This design was run with a modified .lib file in place of the original IHP SG13G2 PDK's. Gate delays, capacitances and power were changed (see the excerpt below), so these are not the results of the original IHP SG13G2. The PDK's .lef, .gds and wire RC files are unchanged.

### config.mk
export PLATFORM = ihp-sg13g2
export DESIGN_NAME = ahb_master
export DESIGN_NICKNAME = d
export VERILOG_FILES = /design/src/rtl/ahb_master.sv
export SDC_FILE = /design/constraint.sdc
export NUM_CORES = 1
export LEC_CHECK = 0
export ABC_AREA = 1
export BUFFER_PORTS_ARGS = -buffer_cell sg13g2_buf_2
export CORE_ASPECT_RATIO = 0.75
export CORE_UTILIZATION = 54
export CTS_CLUSTER_SIZE = 6
export DETAILED_ROUTE_END_ITERATION = 8
export LIB_FILES = /design/modified/sg13g2_stdcell_typ_1p20V_25C.lib
export PLACE_DENSITY = 0.91
export SYNTH_ARGS = -nofsm -noshare
export SYNTH_HDL_FRONTEND = slang
export SYNTH_SLANG_ARGS = --single-unit
### constraint.sdc
create_clock -name EXTM_HCLK -period 3.2 [get_ports EXTM_HCLK]
set_clock_uncertainty 0.05 [all_clocks]
set_input_delay 0.16 -clock EXTM_HCLK [delete_from_list [all_inputs] [get_ports EXTM_HCLK]]
set_output_delay 0.16 -clock EXTM_HCLK [all_outputs]
set_load 0.01 [all_outputs]
### src/rtl/ahb_master.sv
// AHB-Lite single-word master with a two-slot (address/data phase) pipeline.
// A two-cycle ERROR response cancels the queued address phase, which is then re-issued.
module ahb_master (
    input  logic        EXTM_HCLK,
    input  logic        EXTM_HRST,
    input  logic        req_valid,
    output logic        req_ready,
    input  logic        req_write,
    input  logic [31:0] req_addr,
    input  logic [31:0] req_wdata,
    output logic        rsp_valid,
    output logic [31:0] rsp_rdata,
    output logic        rsp_error,
    output logic [31:0] EXTM_HADDR,
    output logic [1:0]  EXTM_HTRANS,
    output logic        EXTM_HWRITE,
    output logic [2:0]  EXTM_HSIZE,
    output logic [2:0]  EXTM_HBURST,
    output logic [31:0] EXTM_HWDATA,
    input  logic        EXTM_HREADY,
    input  logic        EXTM_HRESP,
    input  logic [31:0] EXTM_HRDATA
);
    localparam logic [1:0] HTRANS_IDLE   = 2'b00;
    localparam logic [1:0] HTRANS_NONSEQ = 2'b10;

    logic        a_valid;
    logic        a_write;
    logic [31:0] a_addr;
    logic [31:0] a_wdata;
    logic        d_valid;
    logic        d_write;
    logic [31:0] d_wdata;
    logic        cancel;

    logic accept;
    logic advance;
    logic complete;
    logic err_first;

    assign req_ready = !EXTM_HRST &&
                       (!a_valid || (EXTM_HREADY && !cancel && !(EXTM_HRESP && !EXTM_HREADY)));
    assign accept    = req_valid && req_ready;
    assign advance   = EXTM_HREADY && !cancel;
    assign complete  = EXTM_HREADY && d_valid;
    assign err_first = EXTM_HRESP && !EXTM_HREADY && d_valid;

    assign EXTM_HADDR  = a_addr;
    assign EXTM_HWRITE = a_write;
    assign EXTM_HTRANS = (a_valid && !cancel) ? HTRANS_NONSEQ : HTRANS_IDLE;
    assign EXTM_HWDATA = d_wdata;
    assign EXTM_HSIZE  = 3'b010;
    assign EXTM_HBURST = 3'b000;

    always_ff @(posedge EXTM_HCLK or posedge EXTM_HRST) begin
        if (EXTM_HRST) begin
            a_valid   <= 1'b0;
            a_write   <= 1'b0;
            a_addr    <= '0;
            a_wdata   <= '0;
            d_valid   <= 1'b0;
            d_write   <= 1'b0;
            d_wdata   <= '0;
            cancel    <= 1'b0;
            rsp_valid <= 1'b0;
            rsp_error <= 1'b0;
            rsp_rdata <= '0;
        end else begin
            rsp_valid <= complete;
            rsp_error <= complete && EXTM_HRESP;
            rsp_rdata <= (complete && !d_write && !EXTM_HRESP) ? EXTM_HRDATA : '0;

            if (advance) begin
                d_valid <= a_valid;
                d_write <= a_write;
                d_wdata <= a_wdata;
                a_valid <= accept;
                if (accept) begin
                    a_addr  <= req_addr;
                    a_write <= req_write;
                    a_wdata <= req_wdata;
                end
            end else begin
                // Second ERROR cycle retires D without promoting the cancelled A slot.
                if (cancel && EXTM_HREADY) begin
                    d_valid <= 1'b0;
                    cancel  <= 1'b0;
                end else if (err_first) begin
                    cancel <= 1'b1;
                end
                if (accept) begin
                    a_valid <= 1'b1;
                    a_addr  <= req_addr;
                    a_write <= req_write;
                    a_wdata <= req_wdata;
                end
            end
        end
    end
endmodule

### ihp-sg13g2_excerpts/config.mk
# Some lines of ihp-sg13g2/config.mk
# A value set with ?= is a default, which the design's own settings replace.
export DONT_USE_CELLS += \
sg13g2_lgcp_1 \
sg13g2_sighold \
sg13g2_slgcp_1 \
sg13g2_dfrbp_2
export IO_PLACER_V ?= Metal2
export IO_PLACER_H ?= Metal3
export MIN_ROUTING_LAYER    ?= Metal2
export MAX_ROUTING_LAYER    ?= Metal5
### ihp-sg13g2_excerpts/tech.lef
# Some lines of ihp-sg13g2/lef/sg13g2_tech.lef
LAYER Metal2
  TYPE ROUTING ;
  DIRECTION VERTICAL ;
  PITCH 0.48 ;
  WIDTH 0.20 ;
END Metal2
LAYER Metal3
  TYPE ROUTING ;
  DIRECTION HORIZONTAL ;
  PITCH 0.42 ;
  WIDTH 0.20 ;
END Metal3
LAYER Metal4
  TYPE ROUTING ;
  DIRECTION VERTICAL ;
  PITCH 0.48 ;
  WIDTH 0.20 ;
END Metal4
LAYER Metal5
  TYPE ROUTING ;
  DIRECTION HORIZONTAL ;
  PITCH 0.42 ;
  WIDTH 0.20 ;
END Metal5
# Some lines of ihp-sg13g2/lef/sg13g2_stdcell.lef
SITE CoreSite
  CLASS CORE ;
  SIZE 0.48 BY 3.78 ;
END CoreSite
### ihp-sg13g2_excerpts/setRC.tcl
# Some lines of ihp-sg13g2/setRC.tcl
# Resistance in kohm and capacitance in pF, per um of wire. Final timing uses extracted values instead.
set_layer_rc -layer Metal2 -resistance 2.53519E-03 -capacitance 1.69121E-04
set_layer_rc -layer Metal3 -resistance 1.54329E-03 -capacitance 1.82832E-04
set_layer_rc -layer Metal4 -resistance 6.31424E-04 -capacitance 1.66454E-04
set_layer_rc -layer Metal5 -resistance 6.84051E-04 -capacitance 8.57431E-05
set_wire_rc -signal -resistance 2.07259E-03 -capacitance 1.73072E-04
set_wire_rc -clock -resistance 2.48603E-03 -capacitance 1.44812E-04
### ihp-sg13g2_excerpts/modified/cells.lib
/* modified .lib: these are not the original PDK's values */
/* Excerpt of the modified library that the flow read. Cells: for some kinds of gate, the type with
   the most instances after synthesis of the first run. It also covers part of the worst setup path
   after synthesis of the first run. Some of that path's arcs have their delay table, with only the
   index points near the path's slews and loads. Further tables are examples, with their first few
   index points only. Everything else is left out. */
/* /design/modified/sg13g2_stdcell_typ_1p20V_25C.lib (modified) */
library (sg13g2_stdcell_typ_1p20V_25C) {
  delay_model : table_lookup;
  capacitive_load_unit (1,pf);
  leakage_power_unit : "1pW";
  time_unit : "1ns";
  voltage_unit : "1V";
  nom_voltage : 1.2;
  power_lut_template (POWER_7x7ds1) {
    variable_1 : input_transition_time;
    variable_2 : total_output_net_capacitance;
  }
  lu_table_template (TIMING_DELAY_7x7ds1) {
    variable_1 : input_net_transition;
    variable_2 : total_output_net_capacitance;
  }
  power_lut_template (passive_POWER_7x1ds1) {
    variable_1 : input_transition_time;
  }
  cell (sg13g2_a21oi_1) {
    area : 9.072;
    cell_leakage_power : 171.716;
    pin (Y) {
      direction : "output";
      function : "!((A1*A2)+B1)";
      timing () {
        related_pin : "A1";
        timing_sense : negative_unate;
        timing_type : combinational;
        cell_rise (TIMING_DELAY_7x7ds1) {
          index_1 ("0.0186, 0.0966, 0.174");
          index_2 ("0.001, 0.0234");
          values ( \
            "0.0286152, 0.109009", \
            "0.0443152, 0.128809", \
            "0.0529093, 0.145456" \
          );
        }
      }
    }
    pin (A1) {
      direction : "input";
      capacitance : 0.00271253;
    }
    pin (A2) {
      direction : "input";
      capacitance : 0.00274454;
    }
    pin (B1) {
      direction : "input";
      capacitance : 0.00259046;
    }
  }
  cell (sg13g2_buf_1) {
    area : 7.2576;
    cell_leakage_power : 138.999;
    pin (X) {
      direction : "output";
      function : "A";
      timing () {
        related_pin : "A";
        timing_sense : positive_unate;
        timing_type : combinational;
        cell_rise (TIMING_DELAY_7x7ds1) {
          index_1 ("0.0186, 0.0966");
          index_2 ("0.0234, 0.039, 0.0648, 0.108, 0.18, 0.3");
          values ( \
            "0.0645764, 0.088979, 0.129259, 0.196543, 0.308682, 0.495415", \
            "0.0835677, 0.10801, 0.148226, 0.215613, 0.327699, 0.514612" \
          );
        }
      }
    }
    pin (A) {
      direction : "input";
      capacitance : 0.00190125;
    }
  }
  cell (sg13g2_dfrbpq_1) {
    area : 48.9888;
    cell_leakage_power : 939.349;
    pin (Q) {
      direction : "output";
      function : "IQ";
      timing () {
        related_pin : "CLK";
        timing_sense : non_unate;
        timing_type : rising_edge;
        cell_rise (TIMING_DELAY_7x7ds1) {
          index_1 ("0.0186, 0.0966");
          index_2 ("0.001, 0.0234, 0.039");
          values ( \
            "0.137555, 0.194969, 0.233087", \
            "0.170617, 0.228538, 0.266758" \
          );
        }
      }
    }
    pin (CLK) {
      direction : "input";
      capacitance : 0.00224344;
      internal_power () {
        rise_power (passive_POWER_7x1ds1) {
          index_1 ("0.0186, 0.0966");
          values ( \
            "0.00718042, 0.00692933" \
          );
        }
      }
    }
    pin (D) {
      direction : "input";
      capacitance : 0.00114989;
    }
    pin (RESET_B) {
      direction : "input";
      capacitance : 0.00412019;
    }
    ff (IQ,IQN) {
      clear : "RESET_B'";
      clocked_on : "CLK";
      next_state : "D";
    }
  }
  cell (sg13g2_inv_1) {
    area : 5.4432;
    cell_leakage_power : 115.926;
    pin (Y) {
      direction : "output";
      function : "!(A)";
      timing () {
        related_pin : "A";
        timing_sense : negative_unate;
        timing_type : combinational;
        cell_rise (TIMING_DELAY_7x7ds1) {
          index_1 ("0.0186, 0.0966");
          index_2 ("0.001, 0.0234, 0.039");
          values ( \
            "0.0187139, 0.0772562, 0.116605", \
            "0.0362484, 0.115915, 0.156831" \
          );
        }
      }
    }
    pin (A) {
      direction : "input";
      capacitance : 0.00298215;
    }
  }
  cell (sg13g2_mux2_1) {
    area : 18.144;
    cell_leakage_power : 522.239;
    pin (X) {
      direction : "output";
      function : "(!S*A0)+(S*A1)";
      timing () {
        related_pin : "A0";
        timing_sense : positive_unate;
        timing_type : combinational;
        cell_rise (TIMING_DELAY_7x7ds1) {
          index_1 ("0.0186, 0.0966, 0.174");
          index_2 ("0.001, 0.0234");
          values ( \
            "0.0419918, 0.0795274", \
            "0.0608677, 0.0985802", \
            "0.0737127, 0.1119" \
          );
        }
      }
      internal_power () {
        related_pin : "S";
        rise_power (POWER_7x7ds1) {
          index_1 ("0.0186, 0.0966");
          index_2 ("0.001, 0.0234");
          values ( \
            "0.00789679, 0.00822791", \
            "0.00781732, 0.00813166" \
          );
        }
      }
    }
    pin (A0) {
      direction : "input";
      capacitance : 0.00261372;
    }
    pin (A1) {
      direction : "input";
      capacitance : 0.00271153;
    }
    pin (S) {
      direction : "input";
      capacitance : 0.00474729;
    }
  }
  cell (sg13g2_nand2_1) {
    area : 7.2576;
    cell_leakage_power : 91.8075;
    pin (Y) {
      direction : "output";
      function : "!(A*B)";
      timing () {
        related_pin : "B";
        timing_sense : negative_unate;
        timing_type : combinational;
        cell_rise (TIMING_DELAY_7x7ds1) {
          index_1 ("0.0186, 0.0966, 0.174");
          index_2 ("0.001, 0.0234");
          values ( \
            "0.0142987, 0.048728", \
            "0.0282078, 0.0720754", \
            "0.0356065, 0.090774" \
          );
        }
      }
      internal_power () {
        related_pin : "B";
        rise_power (POWER_7x7ds1) {
          index_1 ("0.0186, 0.0966");
          index_2 ("0.001, 0.0234");
          values ( \
            "0.000920712, 0.00099035", \
            "0.000848707, 0.000926098" \
          );
        }
      }
    }
    pin (A) {
      direction : "input";
      capacitance : 0.00282821;
    }
    pin (B) {
      direction : "input";
      capacitance : 0.00291856;
    }
  }
  cell (sg13g2_nand4_1) {
    area : 10.8864;
    pin (Y) {
      direction : "output";
      function : "!(A*B*C*D)";
      timing () {
        related_pin : "B";
        timing_sense : negative_unate;
        timing_type : combinational;
        cell_fall (TIMING_DELAY_7x7ds1) {
          index_1 ("1.263, 2.5074");
          index_2 ("0.001, 0.0234");
          values ( \
            "0.127079, 0.322702", \
            "0.174114, 0.432653" \
          );
        }
      }
    }
    pin (A) {
      direction : "input";
      capacitance : 0.00281361;
    }
    pin (B) {
      direction : "input";
      capacitance : 0.00295013;
    }
    pin (C) {
      direction : "input";
      capacitance : 0.00296849;
    }
    pin (D) {
      direction : "input";
      capacitance : 0.00293935;
    }
  }
  cell (sg13g2_nor2b_1) {
    area : 9.072;
    cell_leakage_power : 139.376;
    pin (Y) {
      direction : "output";
      function : "!(A+!B_N)";
      timing () {
        related_pin : "A";
        timing_sense : negative_unate;
        timing_type : combinational;
        cell_rise (TIMING_DELAY_7x7ds1) {
          index_1 ("0.0186, 0.0966, 0.174");
          index_2 ("0.001, 0.0234");
          values ( \
            "0.0229593, 0.109257", \
            "0.0378652, 0.132184", \
            "0.0459006, 0.153921" \
          );
        }
      }
    }
    pin (A) {
      direction : "input";
      capacitance : 0.00242649;
    }
    pin (B_N) {
      direction : "input";
      capacitance : 0.00188072;
    }
  }
  cell (sg13g2_o21ai_1) {
    area : 9.072;
    cell_leakage_power : 207.69;
    pin (Y) {
      direction : "output";
      function : "!((A1+A2)*B1)";
      timing () {
        related_pin : "A1";
        timing_sense : negative_unate;
        timing_type : combinational;
        cell_rise (TIMING_DELAY_7x7ds1) {
          index_1 ("0.0186, 0.0966");
          index_2 ("0.001, 0.0234, 0.039");
          values ( \
            "0.0528048, 0.176665, 0.261477", \
            "0.0753252, 0.202265, 0.287301" \
          );
        }
      }
    }
    pin (A1) {
      direction : "input";
      capacitance : 0.0030344;
    }
    pin (A2) {
      direction : "input";
      capacitance : 0.00300654;
    }
    pin (B1) {
      direction : "input";
      capacitance : 0.00288867;
    }
  }
  cell (sg13g2_tiehi) {
    area : 7.2576;
    cell_leakage_power : 60.9694;
    pin (L_HI) {
      direction : "output";
      function : "1";
    }
  }
}
The following results are with the modified .lib, not the original.
The excerpt's cells in the synthesized netlist of the first run
{ "synth_cells_by_type": {"columns": ["cell_type", "count", "area_um2"], "rows": [
  ["dfrbpq_1", 135, 6613.5],
  ["nand2_1", 134, 972.5],
  ["nand4_1", 65, 707.6],
  ["mux2_1", 33, 598.8],
  ["nor2b_1", 32, 290.3],
  ["buf_1", 32, 232.2],
  ["inv_1", 5, 27.2],
  ["a21oi_1", 2, 18.1],
  ["o21ai_1", 1, 9.1],
  ["tiehi", 1, 7.3],
  ["other types (8)", 18, 185.1],
  ["all cells", 458, 9661.7]
]} }

Slew, load and delay along the worst setup path after synthesis of the first run
No wires, ideal clock.
{ "synth_path_start": {"path_kind": "input to register", "port_arrival_ns": 0.1600} }
{ "synth_path_arcs": {"columns": ["cell_type", "arc", "edge_in_out", "input_slew_ns", "load_cap_pF", "arc_delay_ns"], "rows": [
  ["inv_1", "A -> Y", "fall -> rise", 0.0000, 0.0088, 0.0332],
  ["buf_1", "A -> X", "rise -> rise", 0.0365, 0.0262, 0.0732],
  ["buf_1", "A -> X", "rise -> rise", 0.0643, 0.5847, 0.9500],
  ["nand4_1", "B -> Y", "rise -> fall", 1.3269, 0.0028, 0.1455],
  ["nand2_1", "B -> Y", "fall -> rise", 0.1184, 0.0011, 0.0306]
]} }
{ "synth_path_end": {"arrival_ns": 1.3925, "required_ns": 3.0480, "path_slack_ns": 1.6555} }

The following results are with the modified .lib, not the original.
==> results of run 1 <==
Yosys cell counts:
cell type / n / area [um2]
a21oi_1: 2 / 18.14
buf_4: 4 / 58.06
nand2_2: 1 / 10.89
inv_1: 5 / 27.22
nand4_1: 65 / 707.6
tiehi: 1 / 7.258
tielo: 1 / 7.258
mux2_1: 33 / 598.8
buf_1: 32 / 232.2
buf_2: 7 / 63.50
nor2_1: 2 / 14.52
nand3b_1: 1 / 12.70
o21ai_1: 1 / 9.072
nand2_1: 134 / 972.5
nor2b_1: 32 / 290.3
nand3_1: 1 / 9.072
nand2b_1: 1 / 9.072
dfrbpq_1: 135 / 6613
path summary, 6_finish.rpt:
path | start | end | slack (ns) | cells after the start
worst min-delay path | EXTM_HREADY | cancel | 0.02 | 2
worst max register to register | cancel | a_wdata[2] | 2.10 | 12
worst min register to register | EXTM_HADDR[7] | EXTM_HADDR[7] | 0.16 | 2
max in group asynchronous | EXTM_HRST | rsp_rdata[16] | 2.29 | 8
min in group asynchronous | EXTM_HRST | a_wdata[28] | 0.17 | 2
worst max-delay path | cancel | a_wdata[2] | 2.10 | 12
sequential cells by signal, summed over array words and instances (netlist names):
name / count
EXTM_HWRITE: 1
d_valid: 1
EXTM_HWDATA: 32
rsp_error: 1
EXTM_HADDR: 32
d_write: 1
cancel: 1
rsp_valid: 1
a_wdata: 32
a_valid: 1
rsp_rdata: 32
cell families after synthesis:
logic type / count (synthesis) / share of synthesized area (%)
muxes: 33 / 6.197
AOI/OAI and AO/OA: 3 / 0.2817
DFF: 135 / 68.45
other: 2 / 0.1502
buffers and inverters: 48 / 3.944
and+or+nand+nor: 237 / 20.98
layer usage:
layer   track usage [%]  share of wire [%]  vias to the layer above
Metal1                -                  -                     2228
Metal2            25.69                 50                     2071
Metal4           0.2776                3.0                        2
Metal5                0               0.18                        -
Metal3            17.52                 47                      149
report_power, final:
group | internal, mW | switching (mW)
clock | 1.05 | 0.536
sequential | 1.72 | 0.104
combinational | 0.183 | 0.256
cells in the final DEF (no fill, tap or decap):
master | netlist | routed
buf_16 | 0 | 16
nand3b_1 | 1 | 1
nor2b_1 | 32 | 32
nand2b_1 | 1 | 1
nand4_1 | 65 | 65
tiehi | 1 | 1
nand2_2 | 1 | 1
buf_8 | 0 | 33
tielo | 1 | 6
nand2_1 | 134 | 134
nand3_1 | 1 | 1
buf_2 | 7 | 209
dfrbpq_1 | 135 | 135
o21ai_1 | 1 | 1
a21oi_1 | 2 | 2
mux2_1 | 33 | 33
nor2_1 | 2 | 2
buf_1 | 32 | 74
inv_1 | 5 | 5
final cells by class:
class                   count  area, um2  share of cell area, %
inverters                   5      27.22                 0.2049
clock buffers              56       1568                  11.80
repair buffers            276       2370                  17.84
tie cells                   7      50.80                 0.3825
multi-input cells         273       2653                  19.97
flip-flops and latches    135       6613                  49.80
==> metrics.yaml, run 1 <==
clock_tree:
  cts_resized: 0
  htreeDepth: 5
  cts.path.max_buffers: 3
  cts_tree: "built"
  insertion_delay_ns: 0.17
  holdBufCountCts: 0
  ctsRootBufferMaster: "buf_8"
  postCtsSetupBuffers: 0
  clk_pin_slew_ns: 0.01
  numCtsBuffers: 49
  cts.sinks: 135
power_and_ir_drop:
  peakVddDrop_v: 0.003670
  leakage_nw: 491.6
  power.density_mw_per_mm2: 289.7
  power_mw: 3.847
routing:
  ant_nets: 0
  drtIter0Drc: 348
  via_per_inst: 5.918
  dr.pass1.iters: 5
  metal2Wirelength_mm: 11.25
  wl_metal3_mm: 10.66
  vias: 4450
  wl_per_cell_um: 30.10
  route.metal4.wl_um: 674
  wirelength_mm: 22.63
  drc: 0
synth:
  yosysSeqAreaShare_pct: 68.45
  yosysUniqueCellTypes: 18
  ys_warn_count: 1
  synth-seq-cells: 135
  syn_area_per_cell_um2: 21.10
  synth_area_mm2: 0.009662
  postSynthCellCount: 458
layout:
  area_growth_pct: 37.46
  fin_util_pct: 76.01
  finalNonFillerCells: 752
  nFillCells: 657
  drive_gt1_share_pct: 34.44
  stdcell_area_mm2: 0.01328
  layout.nets: 849
  num_antenna_cells: 0
floorplanning:
  ios: 210
  die_w_um: 189.5
  coreArea_mm2: 0.01747
  nWellTaps: 0
  die_y_um: 150.8
  start_util_pct: 55.30
  dieArea_mm2: 0.02858
  rows: 30
timing:
  hold_slack_ns: 0.02455
  finalCriticalPeriod_ns: 1.100
  hold_viol: 0
  maxSlewViolCount: 0
  drv_fanout: 1
  fmax_mhz: 908.9
  rsz0062_at_grt: "false"
  fin_setup_tns_ns: 0
  tightest_slew_ns: 0.1634
  timing.slew.headroom_pct: 93.48
  setup_viol: 0
  finalCritPeriodShare_pct: 34.38
  postLayoutSetupSlackWorst_ns: 2.100
placement:
  io_buffers: 202
  dp.cells: 696
  place_area_mm2: 0.01171
  place_hpwl_mm: 17.60
  place_congestion: 0.5995
  place_ws_ns: 2.108
grt:
  grt_util_all_layers_pct: 10.60
  grt_pass1_vias: 4637
  antenna_found_initial: 0
  grt_pass1_wl_mm: 34.03
  grt_max_degree: 17
  overflow: 0
critical_path:
  critical_path.cell_chain: "inv_1, nand2_1, nand2_2, buf_1, buf_1, buf_1, buf_1, buf_1, buf_1, buf_1, nand4_1, nand2_1"
  critPathSlowestCell: "dfrbpq_1"
  crit_fanout: 8
  end_kind: "flip-flop"
  critPathKind: "reg2reg"
  critPathRequiredTime_ns: 3.22
  slowest_delay_ns: 0.15
  crit_top_cell: "buf_1"
  crit_buf_inv: 8
  critPathLaunchType: "flip-flop"
  cp.arrival_ns: 1.12
  critPathTopFamily: "buffers and inverters"
run_status:
  violations: "fanout limit"
  status: "finished, violations left"
run:
  drv_cap: 0
hold_path:
  hold_path.class: "in2reg"
(Power assumes the default switching activity.)
==> run 2: changes to the inputs <==
--- a/config.mk
+++ b/config.mk
@@ -8,11 +8,11 @@
 export ABC_AREA = 1
 export BUFFER_PORTS_ARGS = -buffer_cell sg13g2_buf_2
 export CORE_ASPECT_RATIO = 0.75
-export CORE_UTILIZATION = 54
+export CORE_UTILIZATION = 50
 export CTS_CLUSTER_SIZE = 6
 export DETAILED_ROUTE_END_ITERATION = 8
 export LIB_FILES = /design/modified/sg13g2_stdcell_typ_1p20V_25C.lib
-export PLACE_DENSITY = 0.91
+export PLACE_DENSITY = 0.86
 export SYNTH_ARGS = -nofsm -noshare
 export SYNTH_HDL_FRONTEND = slang
 export SYNTH_SLANG_ARGS = --single-unit
==> constraint.sdc (replaced) <==
create_clock -name EXTM_HCLK -period 1.1 [get_ports EXTM_HCLK]
set_clock_uncertainty 0.05 [all_clocks]
set_input_delay 0.055 -clock EXTM_HCLK [delete_from_list [all_inputs] [get_ports EXTM_HCLK]]
set_output_delay 0.055 -clock EXTM_HCLK [all_outputs]
set_load 0.01 [all_outputs]
The following results are with the modified .lib, not the original.
==> metrics.yaml, run 2 (same netlist as run 1, synthesis figures left out) <==
run_status:
  status: "finished, violations left"
  violations: "fanout limit"
timing:
  finalCritPeriodShare_pct: 78.21
  timing.slew.headroom_pct: 92.90
  fmax_mhz: 1162
  rsz0062_at_grt: "false"
  drv_fanout: 1
  finalCriticalPeriod_ns: 0.8603
  tightest_slew_ns: 0.1781
  maxSlewViolCount: 0
  hold_viol: 0
  fin_setup_tns_ns: 0
  hold_slack_ns: 0.02916
  setup_viol: 0
power_and_ir_drop:
  pwr-share-comb_pct: 12.9
  p_sw_mw: 2.637
  p_int_mw: 8.722
  p_sw_share_pct: 23.21
  peakVddDrop_v: 0.01986
  power.density_mw_per_mm2: 757.6
  power_mw: 11.36
  leakage_nw: 505.7
  power_frac_clock_pct: 40.4
  p_seq_share_pct: 46.7
clock_tree:
  cts.path.max_buffers: 3
  cts_resized: 0
  htreeDepth: 5
  insertion_delay_ns: 0.17
  ctsRootBufferMaster: "buf_8"
  numCtsBuffers: 49
  cts.sinks: 135
  cts_tree: "built"
  clk_pin_slew_ns: 0.02
critical_path:
  critPathSlowestCell: "dlygate4sd3_1"
  critPathKind: "reg2reg"
  cp.arrival_ns: 0.88
  critical_path.cell_chain: "inv_1, nand2_1, nand2_2, buf_1, nand4_1, dlygate4sd3_1, nand2_1"
  crit_buf_inv: 3
  slowest_delay_ns: 0.22
  critPathLaunchType: "flip-flop"
  crit_fanout: 8
  crit_top_cell: "nand2_1"
  end_kind: "flip-flop"
  critPathTopFamily: "buffers and inverters"
  critPathRequiredTime_ns: 1.12
routing:
  via_per_inst: 5.670
  drc: 0
  wl_per_cell_um: 29.39
  dr.pass1.iters: 5
  vias: 4876
  wirelength_mm: 25.27
  drtIter0Drc: 420
  ant_nets: 0
grt:
  grt_pass1_wl_mm: 37.21
  overflow: 0
  grt_pass1_vias: 4970
  grt_util_all_layers_pct: 10.94
  grt_max_degree: 17
  antenna_found_initial: 0
layout:
  num_antenna_cells: 0
  fin_util_pct: 80.05
  drive_gt1_share_pct: 30.35
  final_cell_mix: "buf_2 (211), dfrbpq_1 (135), nand2_1 (134)"
  layout.nets: 957
  area_growth_pct: 55.19
  finalNonFillerCells: 860
  final_common_cell: "buf_2"
run:
  drv_cap: 0
placement:
  place_hpwl_mm: 16.59
  place_congestion: 0.5690
  dp.cells: 702
  io_buffers: 202
floorplanning:
  dieArea_mm2: 0.03038
  ios: 210
  rows: 31
  nWellTaps: 0
  coreArea_mm2: 0.01873
  start_util_pct: 51.58
  die_y_um: 155.4
  die_w_um: 195.5
hold_path:
  hold_path.class: "in2reg"
run 2: path summary, 6_finish.rpt:
| kind | from | endpoint | slack, ns | depth (start not counted) |
|---|---|---|---|---|
| worst max-delay path | cancel | EXTM_HADDR[0] | 0.24 | 7 |
| worst min-delay path | req_valid | a_wdata[28] | 0.03 | 4 |
| worst max register to register | cancel | EXTM_HADDR[0] | 0.24 | 7 |
| worst min register to register | EXTM_HADDR[21] | EXTM_HADDR[21] | 0.16 | 2 |
| max in group asynchronous | EXTM_HRST | EXTM_HWDATA[7] | 0.54 | 6 |
| min in group asynchronous | EXTM_HRST | a_wdata[17] | 0.10 | 3 |
run 2: power by group through the flow:
| stage | Clock (mW) | Sequential (mW) | Combinational, mW |
|---|---|---|---|
| 6_report | 4.59 | 5.31 | 1.46 |
| 4_1_cts | 4.60 | 5.30 | 1.43 |
| 3_3_place_gp | 0 | 5.27 | 1.21 |
| 2_1_floorplan | 0 | 5.33 | 0.507 |
| 3_5_place_dp | 0 | 5.30 | 1.25 |
| 5_1_grt | 4.85 | 5.38 | 1.60 |
run 2: timing repair:
action | CTS | global route
hold endpoints to repair | 101 | 0
setup endpoints to repair | 0 | 0
hold buffers | 102 | 0
setup buffers | 0 | 0
run 2: tightest hold or removal path: cells and delay by family:
kind | cells | cell delay (ns)
and+or+nand+nor | 2 | 0.05
buffers and inverters | 2 | 0.11
run 2: per-layer routing:
layer	share of wire (%)	routed length (um)	GRT usage, %
Metal2	60	15070	31.70
Metal3	36	9141	13.97
Metal4	4.2	1066	0.4635
Metal5	0	0	0
run 2: through the flow:
stage               instance area, um2  worst slack (ns)
floorplan                         9700            0.1194
global placement                 11760            0.3410
detailed placement               11760            0.2858
CTS                              14990            0.2728
global route                     14990            0.1865
finish                           14990            0.2397
run 2: cell type report:
type                            count  area [um2]
Sequential cell                   135        6613
Timing Repair Buffer              384        4082
Clock buffer                       56        1568
Tie cell                            7       50.80
Inverter                            5       27.22
Fill cell                         663        3736
Multi-Input combinational cell    273        2653
==> run 3: changes to the inputs <==
==> constraint.sdc (replaced) <==
create_clock -name EXTM_HCLK -period 0.8 [get_ports EXTM_HCLK]
set_clock_uncertainty 0.05 [all_clocks]
set_input_delay 0.04 -clock EXTM_HCLK [delete_from_list [all_inputs] [get_ports EXTM_HCLK]]
set_output_delay 0.04 -clock EXTM_HCLK [all_outputs]
set_load 0.01 [all_outputs]
The following results are with the modified .lib, not the original.
==> metrics.yaml, run 3 (same netlist as run 1, synthesis figures left out) <==
grt:
  grt_pass1_vias: 5096
  grt_util_all_layers_pct: 11.60
  overflow: 0
  antenna_found_initial: 0
  grt_max_degree: 17
  grt_pass1_wl_mm: 39.39
layout:
  drive_gt1_share_pct: 30.50
  nFillCells: 607
  fin_util_pct: 80.66
  area_growth_pct: 56.38
  num_antenna_cells: 0
  final_cell_mix: "buf_2 (216), dfrbpq_1 (135), nand2_1 (134)"
  final_common_cell: "buf_2"
  layout.nets: 969
timing:
  setup_viol: 0
  finalCriticalPeriod_ns: 0.7539
  maxSlewViolCount: 0
  tightest_slew_ns: 0.1252
  fin_setup_tns_ns: 0
  fmax_mhz: 1326
  finalCritPeriodShare_pct: 94.24
  drv_fanout: 1
  timing.slew.headroom_pct: 95.01
  rsz0062_at_grt: "false"
  hold_viol: 0
placement:
  place_congestion: 0.5648
  place_hpwl_mm: 17.21
  io_buffers: 202
floorplanning:
  nWellTaps: 0
  coreArea_mm2: 0.01873
  ios: 210
  rows: 31
  dieArea_mm2: 0.03038
  die_y_um: 155.4
  start_util_pct: 51.58
  die_w_um: 195.5
power_and_ir_drop:
  power_mw: 15.69
  p_sw_mw: 3.684
  p_int_mw: 12.01
  leakage_nw: 506.9
  peakVddDrop_v: 0.02216
  p_sw_share_pct: 23.48
  power.density_mw_per_mm2: 1039
  p_seq_share_pct: 46.5
  pwr-share-comb_pct: 13.1
  power_frac_clock_pct: 40.4
critical_path:
  critPathKind: "reg2reg"
  cp.arrival_ns: 0.78
  critPathLaunchType: "flip-flop"
  crit_top_cell: "nand2_1"
  crit_buf_inv: 3
  critical_path.cell_chain: "inv_1, nand2_1, nand2_2, buf_2, nand4_1, dlygate4sd3_1, nand2_1"
  critPathTopFamily: "buffers and inverters"
  crit_fanout: 7
  slowest_delay_ns: 0.22
  end_kind: "flip-flop"
  critPathSlowestCell: "dlygate4sd3_1"
  critPathRequiredTime_ns: 0.82
routing:
  vias: 5086
  drc: 0
  dr.pass1.iters: 4
  drtIter0Drc: 447
  ant_nets: 0
  via_per_inst: 5.833
  wirelength_mm: 26.86
  wl_per_cell_um: 30.81
clock_tree:
  cts_tree: "built"
  ctsRootBufferMaster: "buf_8"
  clk_pin_slew_ns: 0.01
  htreeDepth: 5
  numCtsBuffers: 49
  cts.sinks: 135
  cts.path.max_buffers: 3
  insertion_delay_ns: 0.17
run_status:
  violations: "fanout limit"
  status: "finished, violations left"
hold_path:
  hold_path.class: "in2reg"
run:
  drv_cap: 0
-- run 3: per-stage QoR --
stage	std cells	hold WS, ns	cell area [um2]	worst slack (ns)
finish	872	0.05642	15110	0.04609
global route	872	0.07319	15110	0.01141
CTS	869	0.05371	15080	0.01164
detailed placement	709	0.08237	11810	0.08559
global placement	709	0.07900	11810	0.1138
floorplan	463	0.03017	9705	0.1038
-- run 3: area by class of cell --
| type | count | area (um2) | share of cell area [%] |
|---|---|---|---|
| Sequential cell | 135 | 6613 | 43.77 |
| Timing Repair Buffer | 396 | 4197 | 27.78 |
| Multi-Input combinational cell | 273 | 2653 | 17.56 |
| Clock buffer | 56 | 1568 | 10.38 |
| Tie cell | 7 | 50.80 | 0.3363 |
| Inverter | 5 | 27.22 | 0.1801 |
-- run 3: routing by layer --
| layer | wire length [um] | GRT usage [%] |
|---|---|---|
| Metal3 | 9721 | 14.74 |
| Metal5 | 4 | 0 |
| Metal4 | 1775 | 1.002 |
| Metal2 | 15360 | 33.22 |
-- run 3: worst min-delay path: cells and delay by family --
family | cells | cell delay (ns)
simple gates | 2 | 0.06
buf+inv | 3 | 0.15
-- run 3: power groups by stage --
stage                     Combinational [mW]  Sequential, mW  Clock [mW]
after floorplan                        0.698            7.33           0
after global placement                  1.67            7.25           0
after detailed placement                1.75            7.28           0
after CTS                               2.01            7.28        6.32
after global routing                    2.26            7.39        6.71
final                                   2.06            7.30        6.34
-- run 3: worst paths after layout --
| path | startpoint | to | slack [ns] | depth (start not counted) |
|---|---|---|---|---|
| worst min register to register | EXTM_HADDR[10] | EXTM_HADDR[10] | 0.16 | 2 |
| worst max-delay path | cancel | a_wdata[9] | 0.05 | 7 |
| worst max register to register | cancel | a_wdata[9] | 0.05 | 7 |
| worst min-delay path | EXTM_HRST | a_valid | 0.06 | 5 |
| min in group asynchronous | EXTM_HRST | EXTM_HADDR[0] | 0.10 | 4 |
| max in group asynchronous | EXTM_HRST | rsp_rdata[9] | 0.35 | 6 |
-- run 3: timing repair --
action / CTS / global route
pin swaps: 0 / 0
hold buffers: 104 / 0
setup buffers: 0 / 3
gates cloned: 0 / 0
setup endpoints to repair: 1 / 6
endpoints found under the hold margin: 101 / 0
gates resized for setup: 1 / 2
